**src/rtl/key_input_conditioner.sv**
```systemverilog
// key_input_conditioner: sync, debounce and press-detect five buttons; deliver one one-hot command per press to the control FSM (ports: clk, reset, key_in[4:0], accept -> enter, moveRight, moveLeft, moveUp, moveDown, pending)
module key_input_conditioner #(
  parameter int DEBOUNCE_CYCLES = 500000,
  parameter int CNT_W           = 19,
  parameter bit KEYS_ACTIVE_LOW = 1'b1
) (
  input  logic       clk,
  input  logic       reset,
  input  logic [4:0] key_in,
  input  logic       accept,
  output logic       enter,
  output logic       moveRight,
  output logic       moveLeft,
  output logic       moveUp,
  output logic       moveDown,
  output logic       pending
);
  typedef enum logic [1:0] {IDLE, HOLD, WAIT_REL} state_t;
  state_t state_q, state_d;
  logic [4:0] kin, sync1_q, sync2_q, stable_q, stable_d, stable_dly_q, press, cmd_q, cmd_d, cmd_out;
  logic [CNT_W-1:0] cnt_q [5];
  logic [CNT_W-1:0] cnt_d [5];
  assign kin = KEYS_ACTIVE_LOW ? ~key_in : key_in;
  assign press = stable_q & ~stable_dly_q;
  assign {enter, moveRight, moveLeft, moveUp, moveDown} = cmd_out;
  always_comb begin
    stable_d = stable_q;
    for (int i = 0; i < 5; i++) begin
      stable_d[i] = (sync2_q[i] != stable_q[i] && cnt_q[i] == CNT_W'(DEBOUNCE_CYCLES - 1)) ? ~stable_q[i] : stable_q[i];
      cnt_d[i] = (sync2_q[i] == stable_q[i] || cnt_q[i] == CNT_W'(DEBOUNCE_CYCLES - 1)) ? '0 : cnt_q[i] + CNT_W'(1);
    end
  end
  always_comb begin
    state_d = state_q;
    cmd_d   = cmd_q;
    cmd_out = '0;
    pending = 1'b0;
    case (state_q)
      IDLE: if (|press) begin
        cmd_d   = press[4] ? 5'b10000 : press[3] ? 5'b01000 : press[2] ? 5'b00100 : press[1] ? 5'b00010 : 5'b00001;
        state_d = HOLD;
      end
      HOLD: begin
        pending = 1'b1;
        cmd_out = accept ? cmd_q : '0;
        state_d = accept ? WAIT_REL : HOLD;
      end
      WAIT_REL: state_d = (stable_q == '0) ? IDLE : WAIT_REL;
      default: state_d = IDLE;
    endcase
  end
  always_ff @(posedge clk or posedge reset) begin
    if (reset) begin
      sync1_q      <= '0;
      sync2_q      <= '0;
      stable_q     <= '0;
      stable_dly_q <= '0;
      cmd_q        <= '0;
      state_q      <= IDLE;
      for (int i = 0; i < 5; i++) cnt_q[i] <= '0;
    end else begin
      sync1_q      <= kin;
      sync2_q      <= sync1_q;
      stable_q     <= stable_d;
      stable_dly_q <= stable_q;
      cmd_q        <= cmd_d;
      state_q      <= state_d;
      for (int i = 0; i < 5; i++) cnt_q[i] <= cnt_d[i];
    end
  end
endmodule
```
**config.mk**
```make
export PLATFORM = ihp-sg13g2
export DESIGN_NAME = key_input_conditioner
export DESIGN_NICKNAME = d
export VERILOG_FILES = /design/src/rtl/key_input_conditioner.sv
export SDC_FILE = /design/constraint.sdc
export NUM_CORES = 1
export LEC_CHECK = 0
export ABC_AREA = 1
export BUFFER_PORTS_ARGS = -buffer_cell sg13g2_buf_2
export CORE_MARGIN = 30
export CORE_UTILIZATION = 65
export DETAILED_ROUTE_END_ITERATION = 7
export PLACE_DENSITY = 0.87
export SLEW_MARGIN = 10
export SYNTH_ARGS = -nofsm -noshare
export SYNTH_HDL_FRONTEND = slang
export SYNTH_SLANG_ARGS = --single-unit
export TNS_END_PERCENT = 30
```
**constraint.sdc**
```tcl
create_clock -name clk -period 5.7 [get_ports clk]
set_input_delay 0 -clock clk [delete_from_list [all_inputs] [get_ports clk]]
set_output_delay 0 -clock clk [all_outputs]
set_load 0.05 [all_outputs]
```
Word-level counts from Yosys, hierarchy flattened
Index checks and enable logic that the tools add are counted.
- bits of input ports: 8
- bits in registers: 122
- bits in writable memories: 0
- bits in latches: 0
- word-level logic and storage cells: 76
- bits in read-only memories: 0
- memories kept: 0
- reduce and logical (&&, ||, !) cells: 14
- muxes and demuxes: 16
- add/subtract/negate cells: 5
- order comparisons: 0
- div/mod/pow operators: 0
- equality and inequality tests: 18
- bitwise gates (word level): 8
- shift-type cells: 0
- multipliers: 0
- operators by type and width (operator ; count):
    $add A19 B1 Y19 const B ; 5
    $eq A19 B19 Y1 const B ; 5
    $mux W19 ; 5
    $mux W5 ; 3
    $not A5 Y5 ; 2
    $mux W2 ; 4
    $pmux W2 S3 ; 1
    $and A5 B5 Y5 ; 1
    $eq A1 B1 Y1 ; 5
    $logic_and A1 B1 Y1 ; 5
    $logic_not A5 Y1 ; 1
    $logic_or A1 B1 Y1 ; 5
    $ne A1 B1 Y1 ; 5
    $not A1 Y1 ; 5
    $reduce_or A5 Y1 ; 1
    $mux W4 ; 1
    $mux W3 ; 1
    $eq A2 B1 Y1 const B ; 1
    $eq A2 B2 Y1 const B ; 1
    $logic_not A2 Y1 ; 1
    $ne A2 B2 Y1 const B ; 1
    $reduce_and A2 Y1 ; 1
    $mux W1 ; 1

Logic depth before layout (Yosys ltp)
- depth in word-level cells: 6
- depth in mapped cells: 12
- depth with buffers taken out: 12

Worst setup path after synthesis
Ideal clock, no wire load.
- path kind: reg2reg
- start: register cnt_q[76] (netlist name)
- end: register cnt_q[94] (netlist name)
- clock period less this slack: 1503 ps
- stages on the path, launching flop included: 11
- setup time: 120 ps
- required time: 5580 ps
- arrival: 1383 ps
- path buffers: 0
- slack: 4197 ps
- cell sequence: dfrbpq_1 -> nand3_1 -> nor3_2 -> nand4_1 -> nor3_2 -> nand4_1 -> nor3_2 -> nand3_1 -> nand2b_2 -> nand2_1 -> nor2_2
- RTL lines (item ; line ; source):
    start: declaration ; 21 ; logic [CNT_W-1:0] cnt_q [5];

==> impl_metrics.toml <==
[timing]
hold_viol_final = 0
worstMarginPinSlew_ns = 0.275
rsz0062_at_grt = "false"
maxSlewHeadroom = 0.890
fin_skew_ns = 0.00719
finalSetupViolCount = 0
period_minus_slack_ns = 1.99
max_freq_mhz = 503
finalWorstSetupSlack_ns = 3.71
hold-worst-slack_ns = 0.0478
period_share = 0.349
fin_setup_tns_ns = 0
slew_violations = 0
drv_fanout = 1

[worst_setup_path]
start_kind = "register"
crit_fanout = 5
cp-end-kind = "register"
path_class = "reg2reg"
r2r_cells = 10
crit_required_ns = 5.99
crit_arrival_ns = 2.28

[global_routing]
grt_pass1_vias = 4079
grt_max_degree = 17
antenna_found_initial = 0
grt-ovfl-total = 0
grt_usage = 0.0584
grt_pass1_wl_um = 24000

[cells_and_area]
stdcell_count = 690
num-nets-final = 694
area_growth_pct = 13.2
post-route-util = 0.752
most-common-layout-cells = "dfrbpq_1, nor2_1, inv_1"
final_common_cell = "dfrbpq_1"
final_layout_size_suffix_gt1_frac = 0.126
design_area_um2 = 11100
antennaDiodeCount = 0

[power_and_ir_drop]
power_density_nw_per_um2 = 167
leakagePower_nw = 304
power.total_mw = 1.86
ir_drop_mv = 2.14

[yosys]
synth-seq-cells = 122
synth.avg_cell_area_um2 = 16.6
syn-num-nets = 599
ys.flop_type = "dfrbpq_1"
synth_top_area_share = 0.607
yosys.area.top_type = "dfrbpq_1"
ys_seq_area_frac = 0.607
yosysUniqueCellTypes = 25
ys_warn_count = 1
synthTopCellsByArea = "dfrbpq_1, nor2_1, nor3_1"
synthCells = 591
syn_area_um2 = 9840

[floorplan]
die_area_um2 = 33500
num_rows = 32
initial_core_util = 0.665
io_pins = 14
die_h_um = 183
die_x_um = 183
core-area_um2 = 14800
tapCellCount = 0

[clock_tree]
clockBufferDepth = 3
post-cts-setup-buffers = 0
clk_pin_slew_worst_paths_ns = 0.04
cts_root_buf = "buf_4"
cts-htree-levels = 5
cts_resized = 0
numCtsBuffers = 49
cts_hold_buffers = 7
insertion_delay_ns = 0.42
cts_tree = "built"
cts_sinks = 122

[placed_design]
dp_cells = 628
post_dp_cell_area_um2 = 10100
place.gp.congestion = 0.485
port_buffers = 13
dp_slack_ns = 3.94
place_hpwl_um = 9890

[outcome]
violations = "max-fanout violations"
status = "complete, but fails checks"

[hold_path]
hold_depth = 3
hold_class = "in2reg"

[route]
wire_per_inst_um = 20.5
drc = 0
ant_nets = 0
vias = 4139
drt-pass1-iter-count = 4
wl_um = 14100
first_iter_violations = 160
vias_per_cell = 6.00

[run]
drv_cap = 0
## cell families (layout without fill, tap and decap cells)
| kind of cell | count (synthesis) | count (layout) | share of synthesized area |
|---|---|---|---|
| and+or+nand+nor | 338 | 338 | 0.300 |
| xor gates and xnor gates | 6 | 6 | 0.00885 |
| AOI/OAI and AO/OA | 15 | 15 | 0.0144 |
| muxes | 6 | 6 | 0.0111 |
| buffers and inverters | 104 | 203 | 0.0585 |
| DFF | 122 | 122 | 0.607 |
## where the power goes
group	switching, mW	internal (mW)
Combinational	0.0223	0.0112
Clock	0.242	0.419
Sequential	0.00417	1.17
## path summary, 6_finish.rpt
kind / start / end / slack, ns
worst max-delay path: cnt_q[0] / cnt_q[18] / 3.71
worst min-delay path: key_in[4] / sync1_q[4] / 0.05
worst max register to register: cnt_q[0] / cnt_q[18] / 3.71
worst min register to register: sync1_q[1] / sync2_q[1] / 0.19
max in group asynchronous: reset / cnt_q[0] / 4.41
min in group asynchronous: reset / cnt_q[45] / 0.27
## cell type report
type,instances,area [um2]
inverter,99,539
multi-input combinational,365,3290
clock inverter,6,32.7
timing repair buffer,49,443
fill,577,3670
sequential,122,5980
clock buffer,49,856
## synth_stat cells, types with 4 or more instances
cell type / n
buf_1: 5
nand4_1: 20
nor2b_1: 14
nor4_1: 8
nand3_1: 12
nor2_1: 121
nor2b_2: 4
dfrbpq_1: 122
o21ai_1: 10
nand2_2: 4
mux2_1: 6
xor2_1: 6
nor3_2: 13
nor3_1: 82
and2_1: 4
nand2_1: 47
inv_1: 99
## metal layers
layer	track usage	wire, um
Metal2	0.158	8270
Metal3	0.0838	5460
Metal4	0.000264	387
Metal5	0	0
## critical path, cell delays in order (launching register included)
cell	delay [ns]
dfrbpq_1	0.22
nand2_2	0.09
nor3_2	0.15
nand4_1	0.27
nor3_2	0.23
nand4_1	0.29
nor3_2	0.19
nand4_1	0.20
nand2_1	0.08
nand2_1	0.08
nor2_1	0.06
## registers in the layout, summed over array words and instances (netlist names)
| signal | flops |
|---|---|
| cmd_q | 5 |
| sync2_q | 5 |
| sync1_q | 5 |
| stable_q | 5 |
| state_q | 2 |
| cnt_q | 95 |
| stable_dly_q | 5 |
No activity file was read; power rests on OpenSTA's default activity.
